$ cat config.mk
export PLATFORM = asap7
export DESIGN_NAME = ir_sensor_filter
export DESIGN_NICKNAME = d
export VERILOG_FILES = /design/src/rtl/ir_sensor_filter.sv
export SDC_FILE = /design/constraint.sdc
export NUM_CORES = 1
export LEC_CHECK = 0
export BUFFER_PORTS_ARGS = -buffer_cell BUFx4_ASAP7_75t_R
export CORE_ASPECT_RATIO = 0.9
export CORE_UTILIZATION = 60
export CORNER = BC
export CTS_CLUSTER_DIAMETER = 25
export DETAILED_ROUTE_END_ITERATION = 6
export PLACE_DENSITY = 0.82
export SYNTH_ARGS = -nofsm -noshare
export SYNTH_HDL_FRONTEND = slang
export SYNTH_SLANG_ARGS = --single-unit
export TNS_END_PERCENT = 1
$ cat constraint.sdc
# times in ps, capacitances in fF
create_clock -name CLK -period 255 [get_ports CLK]
set_input_delay 12.75 -clock CLK [delete_from_list [all_inputs] [get_ports CLK]]
set_output_delay 12.75 -clock CLK [all_outputs]
set_load 3 [all_outputs]
$ cat src/rtl/ir_sensor_filter.sv
// IR sensor array front-end: 2-flop synchroniser, tick-sampled consecutive-sample
// glitch filter per channel, and a change interrupt with a sticky mask cleared by ACK.
//
// state    | meaning
// ---------+------------------------------------------------------------
// IDLE     | no unacknowledged change, PENDING=0
// WAIT_ACK | change reported, CHANGE_MASK accumulating, PENDING=1
module ir_sensor_filter #(
  parameter int DIV      = 500,
  parameter int FILT_LEN = 4,
  parameter int WIDTH    = 8
) (
  input  logic             CLK,
  input  logic             RESET,
  input  logic             EN,
  input  logic [WIDTH-1:0] IR_RAW,
  input  logic             ACK,
  output logic [WIDTH-1:0] SENSE_OUT,
  output logic [WIDTH-1:0] CHANGE_MASK,
  output logic             PENDING,
  output logic             CHANGE_INT
);

  typedef enum logic {IDLE = 1'b0, WAIT_ACK = 1'b1} state_t;

  localparam logic [15:0] DIV_LAST = 16'(DIV - 1);
  localparam logic [4:0]  FILT     = 5'(FILT_LEN);

  state_t           state, state_nxt;
  logic [WIDTH-1:0] sync1, sync2;
  logic [15:0]      div_cnt;
  logic             tick;
  logic [3:0]       cnt     [WIDTH];
  logic [3:0]       cnt_nxt [WIDTH];
  logic [WIDTH-1:0] sense_nxt;
  logic [WIDTH-1:0] delta;
  logic [WIDTH-1:0] mask_nxt;
  logic             fire;
  logic             fire_q;

  always_ff @(posedge CLK or negedge RESET) begin
    if (!RESET) begin
      sync1 <= '0;
      sync2 <= '0;
    end else begin
      sync1 <= IR_RAW;
      sync2 <= sync1;
    end
  end

  always_ff @(posedge CLK or negedge RESET) begin
    if (!RESET)                  div_cnt <= '0;
    else if (!EN)                div_cnt <= '0;
    else if (div_cnt == DIV_LAST) div_cnt <= '0;
    else                         div_cnt <= div_cnt + 16'd1;
  end

  assign tick = EN && (div_cnt == DIV_LAST);

  // Any agreeing sample restarts a channel's count, so only FILT_LEN
  // consecutive disagreeing ticks can flip the stable bit.
  always_comb begin
    sense_nxt = SENSE_OUT;
    for (int i = 0; i < WIDTH; i++) begin
      cnt_nxt[i] = cnt[i];
      if (!EN) begin
        cnt_nxt[i] = '0;
      end else if (tick) begin
        if (sync2[i] == SENSE_OUT[i]) begin
          cnt_nxt[i] = '0;
        end else if ({1'b0, cnt[i]} + 5'd1 == FILT) begin
          sense_nxt[i] = sync2[i];
          cnt_nxt[i]   = '0;
        end else begin
          cnt_nxt[i] = cnt[i] + 4'd1;
        end
      end
    end
  end

  assign delta = sense_nxt ^ SENSE_OUT;

  always_ff @(posedge CLK or negedge RESET) begin
    if (!RESET) begin
      for (int i = 0; i < WIDTH; i++) cnt[i] <= '0;
      SENSE_OUT <= '0;
    end else begin
      for (int i = 0; i < WIDTH; i++) cnt[i] <= cnt_nxt[i];
      SENSE_OUT <= sense_nxt;
    end
  end

  // An ACK colliding with a new change restarts the mask rather than clearing it.
  always_comb begin
    state_nxt = state;
    mask_nxt  = CHANGE_MASK;
    fire      = 1'b0;
    case (state)
      IDLE: begin
        if (|delta) begin
          mask_nxt  = delta;
          fire      = 1'b1;
          state_nxt = WAIT_ACK;
        end
      end
      WAIT_ACK: begin
        if (ACK && (|delta)) begin
          mask_nxt = delta;
          fire     = 1'b1;
        end else if (ACK) begin
          mask_nxt  = '0;
          state_nxt = IDLE;
        end else if (|delta) begin
          mask_nxt = CHANGE_MASK | delta;
        end
      end
    endcase
  end

  always_ff @(posedge CLK or negedge RESET) begin
    if (!RESET) begin
      state       <= IDLE;
      CHANGE_MASK <= '0;
      fire_q      <= 1'b0;
      CHANGE_INT  <= 1'b0;
    end else begin
      state       <= state_nxt;
      CHANGE_MASK <= mask_nxt;
      fire_q      <= fire;
      CHANGE_INT  <= fire_q;
    end
  end

  assign PENDING = (state == WAIT_ACK);

endmodule

# Word-level counts from Yosys, hierarchy flattened
# Index checks and enable logic that the tools add are counted.
totals:
  register_bits: 83
  latchBits: 0
  ram_bits: 0
  mem_bits_ro: 0
  inputBits: 12
  output_inout_bits: 18
  elab_cells: 137
  n_memories: 0
op_classes:
  add_sub_neg: 17
  mul: 0
  div: 0
  magnitude_cmp: 0
  eq_ne: 20
  n_shift: 0
  n_mux: 77
  bitwise_logic: 3
  reduce_logical: 4
op_table:
  columns: ["operator", "n"]
  rows:
  - ["$mux 4", 32]
  - ["$add 4x1->5 const B", 8]
  - ["$eq 5x3->1 const B", 8]
  - ["$mux 1", 36]
  - ["$add 4x1->4 const B", 8]
  - ["$mux 16", 2]
  - ["$mux 8", 4]
  - ["$add 16x1->16 const B", 1]
  - ["$eq 16x9->1 const B", 1]
  - ["$pmux 8 s2", 1]
  - ["$eq 1x1->1", 8]
  - ["$or 8x8->8", 1]
  - ["$reduce_or 8->1", 1]
  - ["$xor 8x8->8", 1]
  - ["$ne 4x2->1 const B", 1]
  - ["$pmux 1 s2", 2]
  - ["$logic_and 1x1->1", 2]
  - ["$ne 2x1->1 const B", 1]
  - ["$ne 2x2->1 const B", 1]
  - ["$reduce_and 2->1", 1]
  - ["$not 1->1", 1]

# Longest topological paths before layout
# Gate-level depths: netlist of run 1.
logic_depth:
  ltp_word: 12
  mapped_depth: 7
  mapped_depth_nobuf: 5

# Worst setup path before layout of run 1
# OpenSTA, ideal clock, no wires.
synth_timing:
  path_kind: "register -> register"
  startpoint: "register div_cnt[1]"
  endpoint: "register div_cnt[15]"
  setup_ps: 14.6
  t_arrival_ps: 225.2
  required_ps: 240.4
  path_slack_ps: 15.3
  stages_incl_launch_ff: 6
  n_path_buf: 0
  synth_period_minus_slack_ps: 239.7
  cell_sequence: "DFFASRHQNx1 OR5x2 OR5x1 OR5x1 XOR2x2 AND2x4"
synth_between:
  elab_chain_cells: 3
  word_cells_on_any_way: 4
  classes_between: "add/sub (1); eq/ne (1); mux (2)"
synth_lines:
  columns: ["item", "line", "source"]
  rows:
  - ["start, declared", "31", "logic [15:0] div_cnt;"]
  - ["start signal, assigned", "55", "else div_cnt <= div_cnt + 16'd1;"]
  - ["$add 16x1->16 or $eq 16x9->1 (tied branches)", "55, 54", null]
  - ["$mux 16 *", "54", "else if (div_cnt == DIV_LAST) div_cnt <= '0;"]
  - ["$mux 16 *", "53", "else if (!EN) div_cnt <= '0;"]
# Every way passes the cells marked *; elsewhere a longest branch is shown, timed or not.
# A chain may end at the register's enable or synchronous reset.

# Worst setup path in the final report of run 1
layout_timing:
  startpoint: "register div_cnt[0]"
  endpoint: "register div_cnt[15]"
# The elaborated chain is that of the path after synthesis.

==> summary.md, run 1 <==
| Metric | Value |
|---|---|
| Unrepaired setup endpoints after global routing | false |
| Gr usage total | 10.16% |
| Maximum VDD drop | 5.174 mV |
| Die width | 13.03 µm |
| Placed Cells | 619 |
| Synth Instances | 443 |
| # DRC | 0 |
| Rows | 36 |
| Largest net degree at the start of global routing | 84 |
| Worst R2R Start | div_cnt[0]$_DFF_PN0_ |
| DR pass1 iterations | 4 |
| Worst Skew | 3.171 ps |
| Post-CTS setup buffers | 0 |
| DR vias | 4754 |
| Ys flop type | DFFASRHQNx1 |
| Reg2Reg Depth | 5 |
| Synth async-reset ratio | 100.0% |
| Synth Register Bits | 83 |
| Setup TNS | 0 ps |
| Internal power | 0.4849 mW |
| RePlAce Congestion | 0.5604 |
| Clock share of power | 41.6% |
| Avg Inst Size Synth | 0.1482 µm² |
| Core ar. | 106.6 µm² |
| Fin area | 77.51 µm² |
| Clock Tree Root | BUFx4 |
| Synthesis-to-finish area growth | 18.03% |
| CP Class | register to register |
| CTS tree | done |
| Pre-CTS setup slack | 18.77 ps |
| Tot Pwr | 0.7220 mW |
| First-pass GRT wire length | 2022 µm |
| Sequential share of power | 44.8% |
| Period Utilization, post-route | 94.72% |
| Fraction of layout cells with a size suffix above 1 | 29.49% |
| Total global routing overflow | 0 |
| M3 routed WL | 629 µm |
| Net Sw Power | 0.2370 mW |
| Comb pwr share | 13.6% |
| Initial core utilization | 61.63% |
| Die H | 11.92 µm |
| Status | complete, no violations |
| Ant. Diodes | 0 |
| Number of global-route vias before repair | 4250 |
| Synth Cell Area | 65.67 µm² |
| Post-DP HPWL | 864.9 µm |
| Boundary Pins | 30 |
| Leak | 39.07 nW |
| Final setup fails | 0 |
| Min cycle time layout | 241.5 ps |
| CTS Buf Count | 9 |
| Clock-pin slew on the worst setup and hold paths | 19 ps |
| H-tree depth | 3 |
| Port Buffers | 29 |
| Crit path max fanout | 7 |
| Max Slew Vio Count | 0 |
| Worst hold margin | 1.151 ps |
| Worst R2R Setup Slack | 13 ps |
| Worst-Margin Slew | 188.3 ps |
| Hold crit path type | input pin to asynchronous set/reset pin |
| Placement Cell Area | 73.89 µm² |
| Layout fillers | 534 |
| Worst path required time | 290 ps |
| M4 WL | 154 µm |
| Switching share of power | 32.83% |
| Post-layout nets | 598 |
| WL M2 | 428 µm |
| Worst slew margin | 41.15% |
| R2r endpoint | div_cnt[15]$_DFF_PN0_ |
| Post-synth cell types | 33 |
| Fin cells | 662 |
| Post-cts gate resize count | 0 |
| Crit path DAT | 276 ps |
| Drt via density | 7.181 |
| Worst-Skew Late Latency | 48 ps |
| Final WL | 1236 µm |
| Fmax | 4140 MHz |
| Detail Route Antenna Nets | 0 |
| Number of DRC markers in iteration 0 | 156 |
| Sequential area share after synthesis | 47.91% |
| CTS Sinks | 83 |
| Slack of the critical path | 13.46 ps |
| Maxcap violations | 0 |
| Drt wl/cell | 1.867 µm |
| Post-layout util | 72.74% |
| Yosys Warn Count | 1 |
| Final Hold Vio Count | 0 |
| Clock Tree Buf Depth | 2 |
| Startpoint Class | register |
| Power Density | 9315 nW/µm² |
| Die area | 155.3 µm² |
| CP Capture Type | register |
==> layer usage <==
layer,track usage [%],share of wire [%],up-vias
M6,0,0,0
M4,2.743,12,34
M3,20.81,51,345
M5,2.267,1.9,0
M7,0,0,-
M2,23.96,35,2614
M1,-,-,1761
==> worst max-delay path by stage <==
stage / from / endpoint / slack, ps / cells after the start
floorplan: div_cnt[1]$_DFF_PN0_ / div_cnt[15]$_DFF_PN0_ / 15 / 5
global placement: div_cnt[0]$_DFF_PN0_ / div_cnt[15]$_DFF_PN0_ / 21 / 5
detailed placement: div_cnt[1]$_DFF_PN0_ / div_cnt[15]$_DFF_PN0_ / 19 / 5
CTS: div_cnt[0]$_DFF_PN0_ / div_cnt[15]$_DFF_PN0_ / 16 / 5
global route: div_cnt[1]$_DFF_PN0_ / div_cnt[15]$_DFF_PN0_ / 10 / 5
finish: div_cnt[0]$_DFF_PN0_ / div_cnt[15]$_DFF_PN0_ / 13 / 5
==> timing repair <==
| action | 4_1_cts | 5_1_grt |
|---|---|---|
| hold endpoints to repair | 64 | 2 |
| setup endpoints to repair | 0 | 0 |
| hold buffers | 27 | 1 |
==> synthesized netlist by cell type (6+ instances only) <==
| cell type | n | area share [%] |
|---|---|---|
| DFFASRHQNx1 | 83 | 48 |
| INVx1 | 54 | 3.6 |
| OA21x2 | 35 | 5.4 |
| NAND2x1 | 29 | 3.9 |
| AND3x1 | 26 | 3.5 |
| AND4x1 | 22 | 3.4 |
| NOR2x1 | 21 | 2.8 |
| AOI21x1 | 19 | 3.4 |
| BUFx2 | 17 | 1.9 |
| AND5x1 | 16 | 2.8 |
| AND2x2 | 15 | 2.0 |
| AO21x1 | 14 | 1.9 |
| OAI21x1 | 12 | 2.1 |
| XOR2x2 | 12 | 2.9 |
| OR5x1 | 11 | 2.0 |
| OR3x1 | 10 | 1.3 |
| OR4x1 | 7 | 1.1 |
| OR2x2 | 6 | 0.80 |
| XNOR2x2 | 6 | 1.5 |
==> cell type report <==
type,instances,area [µm²],share of cell area (%)
sequential,83,31.46,40.59
multi-input combinational,283,30.06,38.79
timing repair buffer,72,6.313,8.145
tie,83,3.630,4.684
inverter,54,2.362,3.047
tap,72,2.100,2.709
clock buffer,12,1.298,1.674
clock inverter,3,0.2770,0.3574
==> cells by family (layout without fill, tap and decap cells) <==
logic type	Yosys count	in the layout	share of synthesized area, %
AND/OR/NAND/NOR	170	170	25.02
flip-flops	83	83	47.91
XOR/XNOR	18	18	4.396
other	1	83	0.06661
AO/OA/AOI/OAI	95	95	16.36
buffers and inverters	76	141	6.239
==> critical path, cell delays in order, from the launching register on <==
cell	delay [ps]
DFFASRHQNx1	62
OR5x2	42
OR5x1	44
OR5x1	40
XOR2x2	27
AND2x4	13
==> sequential cells by signal, indices dropped and copies added, names as in the netlist, 8 cells and up <==
register     count
cnt             32
div_cnt         16
sync2            8
sync1            8
CHANGE_MASK      8
SENSE_OUT        8
==> cells in the final DEF (no fill, tap or decap), drive strengths merged, types with 17 or more instances in the layout <==
| cell type | n |
|---|---|
| TIEHI | 83 |
| NAND2 | 29 |
| INV | 57 |
| AND4 | 22 |
| AND2 | 17 |
| OA21 | 35 |
| AND3 | 26 |
| AOI21 | 19 |
| BUF | 84 |
| DFFASRHQN | 83 |
| NOR2 | 21 |
==> power groups by stage <==
stage	clock network, mW	registers [mW]	logic (mW)
after floorplan	0	0.331	0.0606
after detailed placement	0	0.333	0.0877
final	0.300	0.324	0.0981
after global placement	0	0.333	0.0867
after CTS	0.302	0.324	0.0968
after global routing	0.316	0.324	0.103
No activity file was read; power rests on OpenSTA's default activity.
==> inputs of run 2 (changes only) <==
--- a/config.mk
+++ b/config.mk
@@ -11,3 +11,3 @@
 export CORNER = BC
-export CTS_CLUSTER_DIAMETER = 25
+export CTS_CLUSTER_DIAMETER = 50
 export DETAILED_ROUTE_END_ITERATION = 6
==> constraint.sdc (replaced) <==
# times in ps, capacitances in fF
create_clock -name CLK -period 255 [get_ports CLK]
set_input_delay 51 -clock CLK [delete_from_list [all_inputs] [get_ports CLK]]
set_output_delay 51 -clock CLK [all_outputs]
set_load 3 [all_outputs]
==> run 2 against run 1 <==
Critical path depth is the same. Largest power group is now clock. Critical endpoint is now cnt[18]$_DFFE_PN0P_. Total power is 3.5% higher. Setup slack better by 0.90 ps. Hold slack better by 3.5 ps. Global-route usage decreased by 0.073 points. Combinational power down 9.2%. Sequential cell count unchanged.
==> summary.md, run 2 (same netlist as run 1, synthesis figures left out) <==
| Metric | Value |
|---|---|
| H-tree depth | 3 |
| Final Hold Vio Count | 0 |
| Leak | 38.41 nW |
| Post-CTS setup buffers | 0 |
| Die width | 13.03 µm |
| Crit path buf inv count | 0 |
| Top Family by Delay on Critical Path | simple AND/OR/NAND/NOR gates |
| Largest net degree at the start of global routing | 84 |
| Final setup fails | 0 |
| DR vias | 4660 |
| Largest Register | cnt |
| Placement Cell Area | 74.15 µm² |
| Worst-Skew Late Latency | 48 ps |
| Crit path max fanout | 20 |
| Final WL | 1219 µm |
| Min cycle time layout | 240.6 ps |
| First-pass GRT wire length | 2007 µm |
| Boundary Pins | 30 |
| Gr usage total | 10.09% |
| Port Buffers | 29 |
| Post-layout nets | 573 |
| RePlAce Congestion | 0.5419 |
| Crit path DAT | 274 ps |
| DR pass1 iterations | 4 |
| Setup TNS | 0 ps |
| Worst-Margin Slew | 156.2 ps |
| Die H | 11.92 µm |
| Unrepaired setup endpoints after global routing | false |
| CTS tree | done |
| Sequential share of power | 43.3% |
| Net Sw Power | 0.2327 mW |
| Crit path max-delay cell type | DFFASRHQNx1 |
| Status | complete, no violations |
| Power Density | 9833 nW/µm² |
| Internal power | 0.5144 mW |
| Die area | 155.3 µm² |
| Layout fillers | 540 |
| CP max stage delay | 62 ps |
| Fin area | 75.98 µm² |
| Largest register FFs | 32 |
| # DRC | 0 |
| Ant. Diodes | 0 |
| Comb pwr share | 11.9% |
| Drt via density | 7.316 |
| Drt wl/cell | 1.914 µm |
| CP Capture Type | register |
| Detail Route Antenna Nets | 0 |
| Period Utilization, post-route | 94.37% |
| Worst slew margin | 51.18% |
| Clock Tree Buf Depth | 2 |
| Hold crit path type | input pin to register |
| Initial core utilization | 61.63% |
| CTS Sinks | 83 |
| Switching share of power | 31.14% |
| Fraction of layout cells with a size suffix above 1 | 26.37% |
| Placed Cells | 622 |
| Synthesis-to-finish area growth | 15.70% |
| Most frequent cells in the layout | DFFASRHQNx1 (83), TIEHIx1 (83), INVx1 (54) |
| Worst path required time | 289 ps |
| CTS Buf Count | 9 |
| Number of global-route vias before repair | 4214 |
| Post-layout util | 71.31% |
| Pre-CTS setup slack | 18.00 ps |
| Maximum VDD drop | 5.462 mV |
| Regs by FF count | cnt: 32 flops, div_cnt: 16 flops |
| Total global routing overflow | 0 |
| Clock Tree Root | BUFx4 |
| Worst Skew | 3.852 ps |
| Number of DRC markers in iteration 0 | 101 |
| Most Frequent Cell on Critical Path | AND5x1 |
| Maxcap violations | 0 |
| Clock-pin slew on the worst setup and hold paths | 20 ps |
| CP Class | register to register |
| Fmax | 4156 MHz |
| Hold buffers post-CTS | 0 |
| Cell Chain, Critical Path | NOR2x1, AND5x1, AND2x2, AND5x1, OA21x2 |
| Startpoint Class | register |
| Rows | 36 |
| Post-DP HPWL | 861.5 µm |
| Slack of the critical path | 14.36 ps |
| Fin cells | 637 |
| Post-cts gate resize count | 0 |
| Core ar. | 106.6 µm² |
| Clock share of power | 44.8% |
| Max Slew Vio Count | 0 |
-- run 2: worst reg2reg max path, stage by stage (launching register included) --
cell	delay (ps)
DFFASRHQNx1	62
NOR2x1	16
AND5x1	46
AND2x2	48
AND5x1	39
OA21x2	16
-- run 2: final timing paths --
path / from / end / slack, ps / depth (start not counted)
max in group asynchronous: RESET / cnt[1]$_DFFE_PN0P_ / 190 / 1
max reg2reg: div_cnt[0]$_DFF_PN0_ / cnt[18]$_DFFE_PN0P_ / 14 / 5
min reg2reg: sync1[2]$_DFF_PN0_ / sync2[2]$_DFF_PN0_ / 30 / 1
max: div_cnt[0]$_DFF_PN0_ / cnt[18]$_DFFE_PN0P_ / 14 / 5
min in group asynchronous: RESET / sync1[0]$_DFF_PN0_ / 27 / 1
min: IR_RAW[0] / sync1[0]$_DFF_PN0_ / 5 / 1
-- run 2: power groups by stage --
stage	logic (mW)	registers, mW	clock network [mW]
after floorplan	0.0606	0.331	0
after global placement	0.0879	0.333	0
after detailed placement	0.0884	0.333	0
after CTS	0.0888	0.324	0.339
after global routing	0.0938	0.324	0.352
final	0.0891	0.324	0.334
-- run 2: per-layer routing --
| metal | wire length [µm] | GRT usage [%] | vias to the layer above |
|---|---|---|---|
| M1 | - | - | 1711 |
| M6 | 0 | 0 | 0 |
| M2 | 432 | 23.58 | 2590 |
| M3 | 611 | 20.47 | 325 |
| M4 | 146 | 2.900 | 34 |
| M7 | 0 | 0 | - |
| M5 | 29 | 2.567 | 0 |
-- run 2: final cells by class --
class | instances | area [µm²] | share of cell area [%]
sequential | 83 | 31.46 | 41.41
multi-input combinational | 283 | 30.06 | 39.57
timing repair buffer | 47 | 4.534 | 5.968
tie | 83 | 3.630 | 4.778
inverter | 54 | 2.362 | 3.109
tap | 72 | 2.100 | 2.763
clock buffer | 13 | 1.633 | 2.149
clock inverter | 2 | 0.1895 | 0.2495
-- run 2: stage by stage --
step,hold WS [ps],power (mW)
finish,4.655,0.7471
global route,1.279,0.7698
CTS,3.947,0.7511
detailed placement,31.23,0.4215
global placement,30.87,0.4205
floorplan,30.83,0.3920
==> inputs of run 3 (changes only) <==
Settings changed: CORE_UTILIZATION 60 to 39, PLACE_DENSITY 0.82 to default.
==> run 3 against run 2 <==
Total power fell by 2.0%. Non-clock buffer count did not move. Utilization fell by 25 points. Sequential power barely moved. Global-route usage fell by 2.9 points. Clock skew fell by 0.98 ps. Critical path type unchanged.
==> summary.md, run 3 (same netlist as run 1, synthesis figures left out) <==
| Metric | Value |
|---|---|
| Final setup fails | 0 |
| Die width | 15.68 µm |
| Final WL | 1276 µm |
| CP Capture Type | register |
| Setup TNS | 0 ps |
| Drt wl/cell | 1.948 µm |
| Layout fillers | 854 |
| Core ar. | 165.3 µm² |
| First-pass GRT wire length | 2086 µm |
| Startpoint Class | register |
| CTS Sinks | 83 |
| Synthesis-to-finish area growth | 16.34% |
| Worst-Margin Slew | 186.5 ps |
| Most frequent cells in the layout | DFFASRHQNx1 (83), TIEHIx1 (83), INVx1 (54) |
| Clock-pin slew on the worst setup and hold paths | 19 ps |
| Period Utilization, post-route | 95.22% |
| Regs by FF count | cnt: 32 flops, div_cnt: 16 flops |
| Hold buffers post-CTS | 0 |
| Hold crit path type | input pin to register |
| Worst-Skew Late Latency | 48 ps |
| Min cycle time layout | 242.8 ps |
| Gr usage total | 7.231% |
| Post-cts gate resize count | 0 |
| Drt via density | 7.064 |
| # DRC | 0 |
| Largest Register | cnt |
| Fmax | 4118 MHz |
| Post-CTS setup buffers | 0 |
| Max Slew Vio Count | 0 |
| Unrepaired setup endpoints after global routing | false |
| Clock Tree Root | BUFx4 |
| Largest net degree at the start of global routing | 84 |
| Maximum VDD drop | 2.708 mV |
| Die H | 14.31 µm |
| Power Density | 9578 nW/µm² |
| Boundary Pins | 30 |
| DR pass1 iterations | 4 |
| Initial core utilization | 39.72% |
| Maxcap violations | 0 |
| Largest register FFs | 32 |
| Worst path required time | 290 ps |
| H-tree depth | 3 |
| Fin area | 76.40 µm² |
| Status | complete, no violations |
| Die area | 224.4 µm² |
| RePlAce Congestion | 0.5487 |
| Tot Pwr | 0.7317 mW |
| Ant. Diodes | 0 |
| Number of global-route vias before repair | 4220 |
| Total global routing overflow | 0 |
| Crit path max fanout | 20 |
| Leak | 38.27 nW |
| Post-layout nets | 573 |
| CP Class | register to register |
| Crit path DAT | 278 ps |
| Final Hold Vio Count | 0 |
| Rows | 45 |
| Placement Cell Area | 74.68 µm² |
| CTS tree | done |
| Worst Skew | 2.877 ps |
| Port Buffers | 29 |
| Worst slew margin | 41.71% |
| CTS Buf Count | 9 |
| Fraction of layout cells with a size suffix above 1 | 26.37% |
| DR vias | 4627 |
| Post-layout util | 46.21% |
| Clock Tree Buf Depth | 2 |
| Detail Route Antenna Nets | 0 |
| Post-DP HPWL | 903.7 µm |
| Number of DRC markers in iteration 0 | 178 |
[run 3: changes by cell type in the layout (fill, tap and decap cells not counted)]
cell,change
BUFx12,-1
BUFx2,+1
BUFx8,+1
INVx3,+1
INVx4,-1
INVx5,-1
[run 3: final timing paths]
kind	from	endpoint	slack, ps	cells past startpoint
max	div_cnt[13]$_DFF_PN0_	cnt[18]$_DFFE_PN0P_	12	5
min in group asynchronous	RESET	fire_q$_DFF_PN0_	22	1
min reg2reg	sync1[2]$_DFF_PN0_	sync2[2]$_DFF_PN0_	28	1
max in group asynchronous	RESET	sync2[3]$_DFF_PN0_	183	1
min	IR_RAW[5]	sync1[5]$_DFF_PN0_	4	1
max reg2reg	div_cnt[13]$_DFF_PN0_	cnt[18]$_DFFE_PN0P_	12	5
[run 3: where the power goes]
group	internal, mW	total, mW	switching (mW)
sequential	0.315	0.324	0.00869
clock	0.158	0.319	0.161
combinational	0.0340	0.0889	0.0549
[run 3: final cells by class]
cell class | instances | area, µm² | area share, %
clock buffers | 14 | 1.648 | 2.156
clock inverters | 1 | 0.07290 | 0.09542
inverters | 54 | 2.362 | 3.092
multi-input cells | 283 | 30.06 | 39.35
flip-flops and latches | 83 | 31.46 | 41.18
well taps | 90 | 2.624 | 3.435
tie cells | 83 | 3.630 | 4.752
repair buffers | 47 | 4.534 | 5.935
[run 3: worst max-delay path, stage by stage (launching register included)]
cell and delay (ps):
DFFASRHQNx1 53, AND4x1 31, AND3x1 39, AND2x2 43, AND5x1 37, OA21x2 16
[run 3: layer usage]
layer | global-route usage, % | routed length (µm)
M3 | 14.11 | 627
M2 | 17.12 | 499
M5 | 1.479 | 17
M7 | 0 | 0
M6 | 0 | 0
M4 | 2.661 | 131
[run 3: stage by stage]
stage | setup slack (ps) | cells | hold WS, ps
floorplan | 15.25 | 525 | 30.83
global placement | 20.20 | 640 | 30.87
detailed placement | 18.01 | 640 | 31.05
CTS | 14.87 | 655 | 2.730
global route | 9.688 | 655 | 0.1001
finish | 12.19 | 655 | 4.306
